===== config.mk =====
export PLATFORM = ihp-sg13g2
export DESIGN_NAME = en_latch
export DESIGN_NICKNAME = d
export VERILOG_FILES = /design/src/rtl/en_latch_pkg.sv /design/src/rtl/en_latch_bit.sv /design/src/rtl/en_latch.sv
export SDC_FILE = /design/constraint.sdc
export NUM_CORES = 1
export LEC_CHECK = 0
export ABC_CLOCK_PERIOD_IN_PS = 1000
export BUFFER_PORTS_ARGS = -buffer_cell sg13g2_buf_2
export CAP_MARGIN = 20
export CORE_AREA = 17 17 80 83
export CTS_BUF_LIST = sg13g2_buf_8 sg13g2_buf_16
export DETAILED_ROUTE_END_ITERATION = 7
export DIE_AREA = 0 0 97 100
export REMOVE_ABC_BUFFERS = 1
export SLEW_MARGIN = 20
export SYNTH_ARGS = -nofsm -noshare
export SYNTH_HDL_FRONTEND = slang
export SYNTH_SLANG_ARGS = --single-unit

===== constraint.sdc =====
create_clock -name clk -period 1 [get_ports clk]
set_input_delay 0.15 -clock clk [delete_from_list [all_inputs] [get_ports clk]]
set_output_delay 0.15 -clock clk [all_outputs]
set_load 0.005 [all_outputs]

===== src/rtl/en_latch_pkg.sv =====
// Shared types and helpers for the gated SR latch.
// The operation enum names what one latch cell does on a clock edge.
// decode_op folds the gate and the set/reset pair into one of those operations.
// The cell state enum records whether a cell holds 0, holds 1, or is in the forbidden 0/0 condition.
package en_latch_pkg;

  typedef enum logic [1:0] {
    OP_HOLD,
    OP_SET,
    OP_RESET,
    OP_ILLEGAL
  } latch_op_e;

  typedef enum logic [1:0] {
    CELL_CLEAR,
    CELL_SET,
    CELL_FORBID
  } cell_state_e;

  localparam logic Q_RST    = 1'b0;
  localparam logic QBAR_RST = 1'b1;

  // Any request made while the gate is closed is treated as a hold.
  function automatic latch_op_e decode_op(input logic en, input logic s, input logic r);
    latch_op_e op;
    op = OP_HOLD;
    if (en) begin
      case ({s, r})
        2'b10:   op = OP_SET;
        2'b01:   op = OP_RESET;
        2'b11:   op = OP_ILLEGAL;
        default: op = OP_HOLD;
      endcase
    end
    return op;
  endfunction

endpackage


===== src/rtl/en_latch_bit.sv =====
// One bit of the gated SR latch, modelled as clocked state.
// Optional macro EN_LATCH_ILLEGAL_DET_EN adds a registered flag that marks
// a forbidden set+reset request sampled on the previous edge.
module en_latch_bit
  import en_latch_pkg::*;
(
  input  logic clk_i,
  input  logic rst_ni,
  input  logic en_i,
  input  logic s_i,
  input  logic r_i,
  output logic q_o,
  output logic qbar_o
`ifdef EN_LATCH_ILLEGAL_DET_EN
  ,
  output logic illegal_o
`endif
);

  latch_op_e   op;
  cell_state_e state_q, state_d;
  logic        q_q, q_d;
  logic        qbar_q, qbar_d;

  assign op = decode_op(en_i, s_i, r_i);

  // Next state: a hold after the forbidden 0/0 condition resolves to the reset value,
  // like a NOR latch where reset wins the race, so the outputs stay fully defined.
  always_comb begin
    state_d = state_q;
    q_d     = q_q;
    qbar_d  = qbar_q;
    case (op)
      OP_SET: begin
        state_d = CELL_SET;
        q_d     = 1'b1;
        qbar_d  = 1'b0;
      end
      OP_RESET: begin
        state_d = CELL_CLEAR;
        q_d     = 1'b0;
        qbar_d  = 1'b1;
      end
      OP_ILLEGAL: begin
        state_d = CELL_FORBID;
        q_d     = 1'b0;
        qbar_d  = 1'b0;
      end
      default: begin
        if (state_q == CELL_FORBID) begin
          state_d = CELL_CLEAR;
          q_d     = Q_RST;
          qbar_d  = QBAR_RST;
        end
      end
    endcase
  end

  // State and output registers; reset overrides the gate and both requests.
  always_ff @(posedge clk_i) begin
    if (!rst_ni) begin
      state_q <= CELL_CLEAR;
      q_q     <= Q_RST;
      qbar_q  <= QBAR_RST;
    end else begin
      state_q <= state_d;
      q_q     <= q_d;
      qbar_q  <= qbar_d;
    end
  end

  assign q_o    = q_q;
  assign qbar_o = qbar_q;

`ifdef EN_LATCH_ILLEGAL_DET_EN
  logic illegal_q;

  // Flags each edge on which a forbidden request was sampled; cleared on the next clean edge.
  always_ff @(posedge clk_i) begin
    if (!rst_ni) begin
      illegal_q <= 1'b0;
    end else begin
      illegal_q <= (op == OP_ILLEGAL);
    end
  end

  assign illegal_o = illegal_q;
`endif

endmodule


===== src/rtl/en_latch.sv =====
// WIDTH-bit gated SR latch built from independent one-bit cells sharing one enable.
// Optional macro EN_LATCH_ILLEGAL_DET_EN adds per-bit illegal flags and a sticky
// illegal_seen summary that only reset clears.
module en_latch
  import en_latch_pkg::*;
#(
  parameter int WIDTH = 1
) (
  input  logic             clk,
  input  logic             rst_n,
  input  logic             en,
  input  logic [WIDTH-1:0] s,
  input  logic [WIDTH-1:0] r,
  output logic [WIDTH-1:0] q,
  output logic [WIDTH-1:0] qbar
`ifdef EN_LATCH_ILLEGAL_DET_EN
  ,
  output logic [WIDTH-1:0] illegal,
  output logic             illegal_seen
`endif
);

  for (genvar i = 0; i < WIDTH; i++) begin : g_bit
    en_latch_bit u_bit (
      .clk_i     (clk),
      .rst_ni    (rst_n),
      .en_i      (en),
      .s_i       (s[i]),
      .r_i       (r[i]),
      .q_o       (q[i]),
      .qbar_o    (qbar[i])
`ifdef EN_LATCH_ILLEGAL_DET_EN
      ,
      .illegal_o (illegal[i])
`endif
    );
  end

`ifdef EN_LATCH_ILLEGAL_DET_EN
  logic illegal_hit;
  logic illegal_seen_q, illegal_seen_d;

  // Detect a forbidden request on any bit this cycle, so the sticky flag rises on the same edge as the per-bit flag.
  always_comb begin
    illegal_hit = 1'b0;
    for (int i = 0; i < WIDTH; i++) begin
      if (decode_op(en, s[i], r[i]) == OP_ILLEGAL) begin
        illegal_hit = 1'b1;
      end
    end
    illegal_seen_d = illegal_seen_q | illegal_hit;
  end

  // Sticky summary register, cleared only by reset.
  always_ff @(posedge clk) begin
    if (!rst_n) begin
      illegal_seen_q <= 1'b0;
    end else begin
      illegal_seen_q <= illegal_seen_d;
    end
  end

  assign illegal_seen = illegal_seen_q;
`endif

endmodule


==> After elaboration in Yosys (flattened, before gate mapping) <==
Index checks and enable logic that the tools add are counted.
{ "op_classes": {"n_eq_ne": 7, "n_mux": 8, "n_reduce_logical": 5} }
{ "op_table": {"columns": ["op", "n"], "rows": [
  ["$pmux W2 S3", 2],
  ["$eq A2 B2 Y1 const B", 5],
  ["$reduce_bool A3 Y1", 2],
  ["$eq A2 B1 Y1 const B", 2],
  ["$mux W2", 2],
  ["$pmux W1 S2", 2],
  ["$reduce_bool A4 Y1", 1],
  ["$reduce_or A2 Y1", 2],
  ["$mux W1", 2]
]} }
{ "word_totals": {"reg_bits": 4, "inputBits": 5, "output_inout_bits": 2, "word_cells": 23} }

==> Logic depth before layout (Yosys ltp) <==
Gate-level depths: netlist (run 1).
{ "depth": {"depth_word": 6, "depth_mapped": 3, "mapped_depth_nobuf": 3} }

==> Least setup slack after synthesis (run 1) <==
OpenSTA, ideal clock, no wires.
{ "synth_path": {"path_type": "register to register", "start": "register g_bit[0].u_bit.state_q[0]", "end": "register g_bit[0].u_bit.qbar_q", "setup_ns": 0.122, "t_arrival_ns": 0.421, "required_ns": 0.878, "setup_slack_ns": 0.457, "stages_incl_launch_ff": 4, "n_path_buf": 0, "period_less_slack_ns": 0.543, "path_cell_list": "dfrbpq_1 -> inv_1 -> a221oi_1 -> o21ai_1"} }
{ "synth_via": {"elab_chain_cells": 2} }
{ "synth_rtl": {"columns": ["item", "line", "rtl"], "rows": [
  ["from (decl)", "en_latch_bit.sv:21", "cell_state_e state_q, state_d;"],
  ["from (signal assigned)", "en_latch_bit.sv:66", "state_q <= state_d;"],
  ["$eq A2 B2 Y1", "en_latch_bit.sv:50", "if (state_q == CELL_FORBID) begin"],
  ["$reduce_bool A3 Y1 (no source line)", null, null],
  ["to (signal assigned)", "en_latch_bit.sv:68", "qbar_q <= qbar_d;"],
  ["to (decl)", "en_latch_bit.sv:23", "logic qbar_q, qbar_d;"]
]} }
No other way between the ends.
A chain may end at the register's enable or synchronous reset.

==> Worst setup path after layout (run 1) <==
Same ends and word-level chain as after synthesis.

==> impl_metrics.py, run 1 <==
metrics = {
    "clock_tree": {
        "h-tree-depth": 1,
        "ctsResizeCount": 0,
        "numCtsBuffers": 3,
        "clk_pin_slew_ps": 20,
        "cts_hold_buffers": 0,
        "clk_latency_ps": 120,
        "cts_buffer_depth": 2,
        "clockRootBuffer": "buf_8",
        "clock-sinks": 3,
        "cts_setup_buffers": 0,
        "cts_tree": "built",
    },
    "critical_path": {
        "cp_data_required_time_ps": 1000,
        "critPathKind": "reg2reg",
        "worst_setup_path_end_kind": "flop",
        "start_kind": "flop",
        "arrival_ps": 570,
        "path_max_fanout": 3,
    },
    "placement": {
        "dp_slack_ps": 393,
        "placed_cells": 23,
        "port_buffers": 6,
        "placed_cell_area_sq_um": 325,
        "place.gp.congestion": 0.512,
    },
    "timing": {
        "layout_setup_ws_ps": 426,
        "rsz0062_at_grt": "no",
        "fin_crit_ps": 574,
        "skew_ps": 1.01,
        "setup-tns-final_ps": 0,
        "hold_violations": 0,
        "worstMarginPinSlew_ps": 125,
        "relSlewSlack_pct": 95.0,
        "hold_slack_ps": 169,
        "fmax_ghz": 1.74,
        "fanout_violations": 0,
        "drv_slew": 0,
        "finalCritPeriodShare_pct": 57.4,
        "setup_viol": 0,
    },
    "grt": {
        "grt_pass1_vias": 163,
        "grt_max_degree": 7,
        "overflow": 0,
        "grt_antenna_before_repair": 0,
        "grt_pass1_wl_um": 950,
        "grt_usage_pct": 1.19,
    },
    "cells_and_area": {
        "nFillCells": 289,
        "fin_nets": 33,
        "area_growth_pct": 56.7,
        "drive_gt1_share_pct": 33.3,
        "stdcell_count": 27,
        "final_util_pct": 10.6,
        "seq_area_sq_um": 147,
        "multiInputGateArea_sq_um": 90.7,
        "fin_area_sq_um": 401,
        "diodes": 0,
    },
    "pwr": {
        "design_power_total_mw": 0.468,
        "p_leak_nw": 212,
        "power.density_mw_per_mm2": 1170,
        "ir_worst_vdd_uv": 4090,
    },
    "synthesis": {
        "synth_cell_types": 9,
        "synthesis.area_sq_um": 256,
        "yosys.area.top_type": "dfrbpq_1",
        "synth_top_area_share_pct": 57.4,
        "synthCells": 15,
        "yosysSeqAreaShare_pct": 57.4,
        "avgSynthCellArea_sq_um": 17.1,
        "ys_seq_elements": 3,
        "yosys_warnings": 1,
        "yosys-top-cells-count": "dfrbpq_1, a221oi_1, inv_1, nand3_1, o21ai_1",
        "synthTopCellsByArea": "dfrbpq_1, a221oi_1, nand3_1",
        "ys.flop_type": "dfrbpq_1",
        "synth_most_common_cell": "dfrbpq_1",
    },
    "route": {
        "drtIter0Drc": 16,
        "drt-wirelength-per-cell_um": 21.1,
        "avgViaCountPerCell": 5.30,
        "dr.pass1.iters": 2,
        "ant_nets": 0,
        "route.detailed.drc": 0,
        "wl_um": 569,
        "dr_total_vias": 143,
    },
    "die": {
        "die_h_um": 100,
        "initial_core_util_pct": 6.78,
        "rows": 16,
        "ioPinCount": 7,
        "core_sq_mm": 0.00377,
        "dieArea_sq_mm": 0.00970,
        "fp.dieW_um": 97,
        "nWellTaps": 0,
    },
    "job": {
        "drv_cap": 0,
    },
    "status": {
        "status": "finished clean",
    },
    "hold_path": {
        "min_path_type": "in2reg",
    },
}
## logic make-up after synthesis
| logic type | count (synthesis) | share of synthesized area (%) |
|---|---|---|
| compound gates | 5 | 22.0 |
| simple gates | 4 | 13.5 |
| flops | 3 | 57.4 |
| buf+inv | 2 | 4.26 |
| other cells | 1 | 2.84 |
## metal layers
metal	routed length [um]	track usage, %	vias to the layer above
Metal1	-	-	76
Metal2	182	2.02	65
Metal3	383	2.62	2
Metal4	4	0	0
Metal5	0	0	-
## cell usage in the layout (no fill, tap or decap)
cell      n
buf_2     6
inv_1     3
buf_8     3
dfrbpq_1  3
tiehi     3
o21ai_1   2
nand3_1   2
a221oi_1  2
a21oi_1   1
nand2_1   1
and2_1    1
## critical path: stages (launching register included)
cell and delay (ps):
dfrbpq_1 180, inv_1 50, a221oi_1 150, o21ai_1 80
## area by class of cell
type | instances | share of cell area (%)
Tie cell | 3 | 5.43
Clock buffer | 3 | 17.6
Multi-Input combinational cell | 9 | 22.6
Inverter | 2 | 2.71
Clock inverter | 1 | 1.36
Sequential cell | 3 | 36.7
Timing Repair Buffer | 6 | 13.6
## final timing paths
| kind | cells past startpoint | from | to | slack (ps) |
|---|---|---|---|---|
| max | 3 | g_bit[0].u_bit.state_q[0] | g_bit[0].u_bit.qbar_o | 430 |
| min | 2 | rst_n | g_bit[0].u_bit.qbar_o | 170 |
| max reg2reg | 3 | g_bit[0].u_bit.state_q[0] | g_bit[0].u_bit.qbar_o | 430 |
| min reg2reg | 2 | g_bit[0].u_bit.state_q[1] | g_bit[0].u_bit.state_q[1] | 300 |
## registers in the layout (all words and copies together), names as in the netlist
name and cells:
g_bit.u_bit.state_q 2, g_bit.u_bit.qbar_o 1
## report_power, final
part | total [mW] | internal, mW | switching [mW]
sequential | 0.168 | 0.166 | 0.00183
combinational | 0.0203 | 0.00951 | 0.0108
clock | 0.280 | 0.222 | 0.0578
total | 0.468 | 0.398 | 0.0705
No activity file was read; power rests on OpenSTA's default activity.
==> inputs of run 2 (changes only) <==
ABC_CLOCK_PERIOD_IN_PS = 800   (was 1000)
clock period = 0.8 ns   (was 1 ns; I/O delays follow)
==> run 2 against run 1 <==
Net effect:
- fmax down 2.2%
- combinational power up 25%
- first-iteration DRC count rose to 3.1 times the previous value
- sequential power up 25%
- critical endpoint unchanged
==> impl_metrics.py, run 2 (synthesized netlist as in run 1, its figures left out) <==
metrics = {
    "grt": {
        "grt_usage_pct": 1.06,
        "grt_pass1_vias": 174,
        "grt_pass1_wl_um": 928,
        "grt_max_degree": 7,
        "overflow": 0,
        "grt_antenna_before_repair": 0,
    },
    "job": {
        "drv_cap": 0,
    },
    "die": {
        "dieArea_sq_mm": 0.00970,
        "core_sq_mm": 0.00377,
        "ioPinCount": 7,
        "nWellTaps": 0,
        "initial_core_util_pct": 6.78,
        "die_h_um": 100,
        "rows": 16,
        "fp.dieW_um": 97,
    },
    "cells_and_area": {
        "layout_commonest_cell": "buf_2",
        "area_growth_pct": 56.7,
        "largest_reg_flops": 2,
        "regMostFlops": "g_bit.u_bit.state_q",
        "diodes": 0,
        "final_cell_mix": "buf_2, inv_1, buf_8, dfrbpq_1, tiehi",
        "drive_gt1_share_pct": 33.3,
        "fin_nets": 33,
    },
    "clock_tree": {
        "clock-sinks": 3,
        "cts_buffer_depth": 2,
        "cts_tree": "built",
        "cts_hold_buffers": 0,
        "cts_setup_buffers": 0,
        "h-tree-depth": 1,
        "clk_latency_ps": 120,
        "clockRootBuffer": "buf_8",
        "numCtsBuffers": 3,
        "ctsResizeCount": 0,
        "clk_pin_slew_ps": 20,
    },
    "timing": {
        "setup-tns-final_ps": 0,
        "skew_ps": 1.40,
        "rsz0062_at_grt": "no",
        "hold_violations": 0,
        "fmax_ghz": 1.70,
        "drv_slew": 0,
        "fanout_violations": 0,
        "relSlewSlack_pct": 94.8,
        "finalCritPeriodShare_pct": 73.4,
        "fin_crit_ps": 587,
        "setup_viol": 0,
        "worstMarginPinSlew_ps": 132,
        "layout_setup_ws_ps": 213,
    },
    "pwr": {
        "clock_power_share_pct": 59.6,
        "ir_worst_vdd_uv": 6720,
        "p_sw_mw": 0.0849,
        "p_leak_nw": 212,
        "power.density_mw_per_mm2": 1450,
        "power_frac_comb_pct": 4.4,
        "p_seq_share_pct": 36.0,
        "swShare_pct": 14.6,
        "intPower_mw": 0.497,
    },
    "hold_path": {
        "worstHoldEndpoint": "g_bit[0].u_bit.qbar_o",
        "min_path_type": "in2reg",
        "holdPathStages": 2,
        "hp-start": "rst_n",
    },
    "critical_path": {
        "start_kind": "flop",
        "reg2reg_from": "g_bit[0].u_bit.state_q[0]",
        "critPathKind": "reg2reg",
        "cp_slowest_stage_delay_ps": 180,
        "cp_data_required_time_ps": 790,
        "ff2ff_setup_slack_ps": 210,
        "crit_slowest_cell": "dfrbpq_1",
        "cp_cell_sequence": "inv_1 > a221oi_1 > o21ai_1",
        "ff2ff_path_depth": 3,
        "arrival_ps": 580,
        "path_max_fanout": 3,
        "r2r-end": "g_bit[0].u_bit.qbar_o",
        "worst_setup_path_end_kind": "flop",
    },
    "placement": {
        "place.gp.congestion": 0.515,
        "dp_slack_ps": 217,
        "place_hpwl_um": 426,
        "port_buffers": 6,
    },
    "status": {
        "status": "finished clean",
    },
    "route": {
        "dr_total_vias": 144,
        "wl_um": 521,
        "drt-wirelength-per-cell_um": 19.3,
        "ant_nets": 0,
        "dr.pass1.iters": 2,
        "drtIter0Drc": 50,
        "route.detailed.drc": 0,
        "dr_wl_metal3_um": 368,
        "highest_layer": "Metal4",
        "drt-metal2-wl_um": 151,
        "route.metal4.wl_um": 1,
        "avgViaCountPerCell": 5.33,
    },
}
run 2: final cells by class:
cell class                      count  area, sq um
Fill cell                         289         3370
Sequential cell                     3          147
Multi-Input combinational cell      9         90.7
Clock buffer                        3         70.8
Timing Repair Buffer                6         54.4
Tie cell                            3         21.8
Inverter                            2         10.9
Clock inverter                      1         5.44
run 2: worst max path at each step:
stage	startpoint	end	slack, ps
global placement	r	g_bit[0].u_bit.state_q[1]	210
global route	g_bit[0].u_bit.state_q[0]	g_bit[0].u_bit.qbar_o	150
floorplan	g_bit[0].u_bit.state_q[0]	g_bit[0].u_bit.qbar_o	260
finish	g_bit[0].u_bit.state_q[0]	g_bit[0].u_bit.qbar_o	210
CTS	g_bit[0].u_bit.state_q[0]	g_bit[0].u_bit.qbar_o	220
detailed placement	r	g_bit[0].u_bit.state_q[1]	220
run 2: power by group through the flow:
stage | logic [mW] | registers (mW) | clock network, mW
global route | 0.0297 | 0.210 | 0.370
finish | 0.0254 | 0.210 | 0.347
detailed placement | 0.0253 | 0.211 | 0
global placement | 0.0249 | 0.211 | 0
CTS | 0.0254 | 0.210 | 0.354
floorplan | 0.00857 | 0.211 | 0
run 2: worst max-delay path, delay by kind of cell, from the launching register on:
family	cells	cell delay, ps
AO/OA/AOI/OAI	2	230
buffers and inverters	1	50
flip-flops	1	180
run 2: stage by stage:
step	utilization, %	cells	power (mW)	hold WS [ps]	area [sq um]
6_report	10.6	27	0.582	145	401
5_1_grt	10.6	27	0.610	149	401
4_1_cts	10.6	27	0.589	140	401
3_5_place_dp	8.61	23	0.236	264	325
3_3_place_gp	8.61	23	0.236	261	325
2_1_floorplan	-	17	0.219	185	270
run 2: metal layers:
layer   track usage [%]  up-vias
Metal3             2.51        2
Metal2             1.55       65
Metal5                0        -
Metal4                0        0
Metal1                -       77
==> inputs of run 3 (changes only) <==
ABC_AREA = 1   (was not set)
==> run 3 against run 2 <==
Net effect:
- first-iteration DRC count decreased by 66%
- worst setup slack got worse by 42 ps
- sequential share of layout area decreased by 3.6 points
- combinational power increased by 22%
- non-clock buffer count unchanged
- critical path depth increased by 1
- count of clock-buffer cells in the layout unchanged
- via count unchanged
- global-route usage increased by 0.28 points
==> impl_metrics.py, run 3 <==
metrics = {
    "status": {
        "status": "finished clean",
    },
    "route": {
        "ant_nets": 0,
        "drtIter0Drc": 17,
        "avgViaCountPerCell": 4.65,
        "route.detailed.drc": 0,
        "dr.pass1.iters": 2,
        "route.metal4.wl_um": 0,
        "dr_total_vias": 144,
        "wl_um": 664,
        "dr_wl_metal3_um": 318,
        "drt-metal2-wl_um": 346,
        "drt-wirelength-per-cell_um": 21.4,
    },
    "die": {
        "initial_core_util_pct": 7.93,
        "dieArea_sq_mm": 0.00970,
        "core_sq_mm": 0.00377,
        "rows": 16,
        "nWellTaps": 0,
        "die_h_um": 100,
        "ioPinCount": 7,
        "fp.dieW_um": 97,
    },
    "clock_tree": {
        "h-tree-depth": 1,
        "cts_setup_buffers": 0,
        "clock-sinks": 3,
        "cts_tree": "built",
        "clk_pin_slew_ps": 20,
        "ctsResizeCount": 0,
        "clk_latency_ps": 120,
        "numCtsBuffers": 3,
        "cts_buffer_depth": 2,
        "cts_hold_buffers": 0,
        "clockRootBuffer": "buf_8",
    },
    "cells_and_area": {
        "final_util_pct": 11.8,
        "drive_gt1_share_pct": 54.8,
        "nFillCells": 291,
        "fin_nets": 37,
        "largest_reg_flops": 2,
        "area_growth_pct": 48.5,
        "diodes": 0,
        "regMostFlops": "g_bit.u_bit.state_q",
        "multiInputGateArea_sq_um": 125,
        "final_cell_mix": "buf_2, nand2_2, buf_8, dfrbpq_1, tiehi",
        "layout_commonest_cell": "buf_2",
        "seq_area_sq_um": 147,
    },
    "synthesis": {
        "synth_top_area_share_pct": 49.1,
        "yosys_warnings": 1,
        "synth_cell_types": 10,
        "synth_most_common_cell": "nand2_2",
        "avgSynthCellArea_sq_um": 15.8,
        "yosysSeqAreaShare_pct": 49.1,
        "synthCells": 19,
        "synthTopCellsByArea": "dfrbpq_1, nand2_2, nand4_1",
        "yosys.area.top_type": "dfrbpq_1",
        "ys_seq_elements": 3,
        "ys.flop_type": "dfrbpq_1",
        "synthesis.area_sq_um": 299,
        "yosys-top-cells-count": "nand2_2, dfrbpq_1, a21oi_1, inv_2, nand4_1",
    },
    "pwr": {
        "design_power_total_mw": 0.588,
        "p_leak_nw": 209,
        "ir_worst_vdd_uv": 2990,
        "power.density_mw_per_mm2": 1320,
    },
    "grt": {
        "grt_pass1_vias": 173,
        "grt_antenna_before_repair": 0,
        "grt_pass1_wl_mm": 1.12,
        "grt_max_degree": 5,
        "overflow": 0,
        "grt_usage_pct": 1.34,
    },
    "critical_path": {
        "worst_setup_path_end_kind": "flop",
        "critPathKind": "reg2reg",
        "cp_data_required_time_ps": 790,
        "arrival_ps": 620,
        "startpoint": "g_bit[0].u_bit.state_q[0]",
        "reg2reg_from": "g_bit[0].u_bit.state_q[0]",
        "start_kind": "flop",
        "path_max_fanout": 4,
    },
    "hold_path": {
        "min_path_type": "in2reg",
        "hp-start": "rst_n",
    },
    "timing": {
        "skew_ps": 0.811,
        "fanout_violations": 0,
        "relSlewSlack_pct": 96.1,
        "worstMarginPinSlew_ps": 97.9,
        "setup_viol": 0,
        "layout_setup_ws_ps": 171,
        "rsz0062_at_grt": "no",
        "drv_slew": 0,
        "setup-tns-final_ps": 0,
        "fmax_ghz": 1.59,
        "fin_crit_ps": 629,
        "finalCritPeriodShare_pct": 78.7,
        "hold_violations": 0,
    },
    "placement": {
        "port_buffers": 6,
        "place_hpwl_um": 572,
        "place.gp.congestion": 0.446,
        "dp_slack_ps": 192,
    },
    "job": {
        "drv_cap": 0,
    },
}
==> run 3: critical path, stage by stage (launching register included) <==
cell	delay, ps
dfrbpq_1	220
inv_2	40
nand2_2	40
nand4_1	100
a21oi_1	100
==> run 3: power breakdown <==
| group | switching, mW | total (mW) | internal [mW] |
|---|---|---|---|
| logic | 0.0164 | 0.0309 | 0.0145 |
| registers | 0.00289 | 0.209 | 0.206 |
| clock network | 0.0701 | 0.348 | 0.278 |
==> run 3: cells by family (layout without fill, tap and decap cells) <==
group | Yosys count | count (layout) | synth area share (%)
AND/OR/NAND/NOR | 9 | 9 | 32.7
AO/OA/AOI/OAI | 3 | 3 | 9.09
buffers and inverters | 3 | 13 | 6.67
flip-flops | 3 | 3 | 49.1
other | 1 | 3 | 2.42
==> run 3: per-stage QoR <==
step	std cells	instance area (sq um)	hold WS, ps
final	31	445	139
after global placement	27	368	258
after CTS	31	445	139
after floorplan	21	314	189
after global routing	31	445	157
after detailed placement	27	368	263
==> run 3: layout make-up <==
cell class / instances / share of cell area, %
clock buffers: 3 / 15.9
clock inverters: 1 / 1.22
inverters: 3 / 4.49
multi-input cells: 12 / 28.2
flip-flops and latches: 3 / 33.1
tie cells: 3 / 4.90
repair buffers: 6 / 12.2
==> run 3: per-layer routing <==
layer,track usage [%],part of all wire (%)
Metal2,3.14,52
Metal5,0,0
Metal4,0,0
Metal3,2.32,48
==> run 3: path summary, 6_finish.rpt <==
path                               end  slack, ps  depth (start not counted)
min reg2reg  g_bit[0].u_bit.state_q[1]        330                          2
min              g_bit[0].u_bit.qbar_o        140                          2
max reg2reg  g_bit[0].u_bit.state_q[0]        170                          4
max          g_bit[0].u_bit.state_q[0]        170                          4
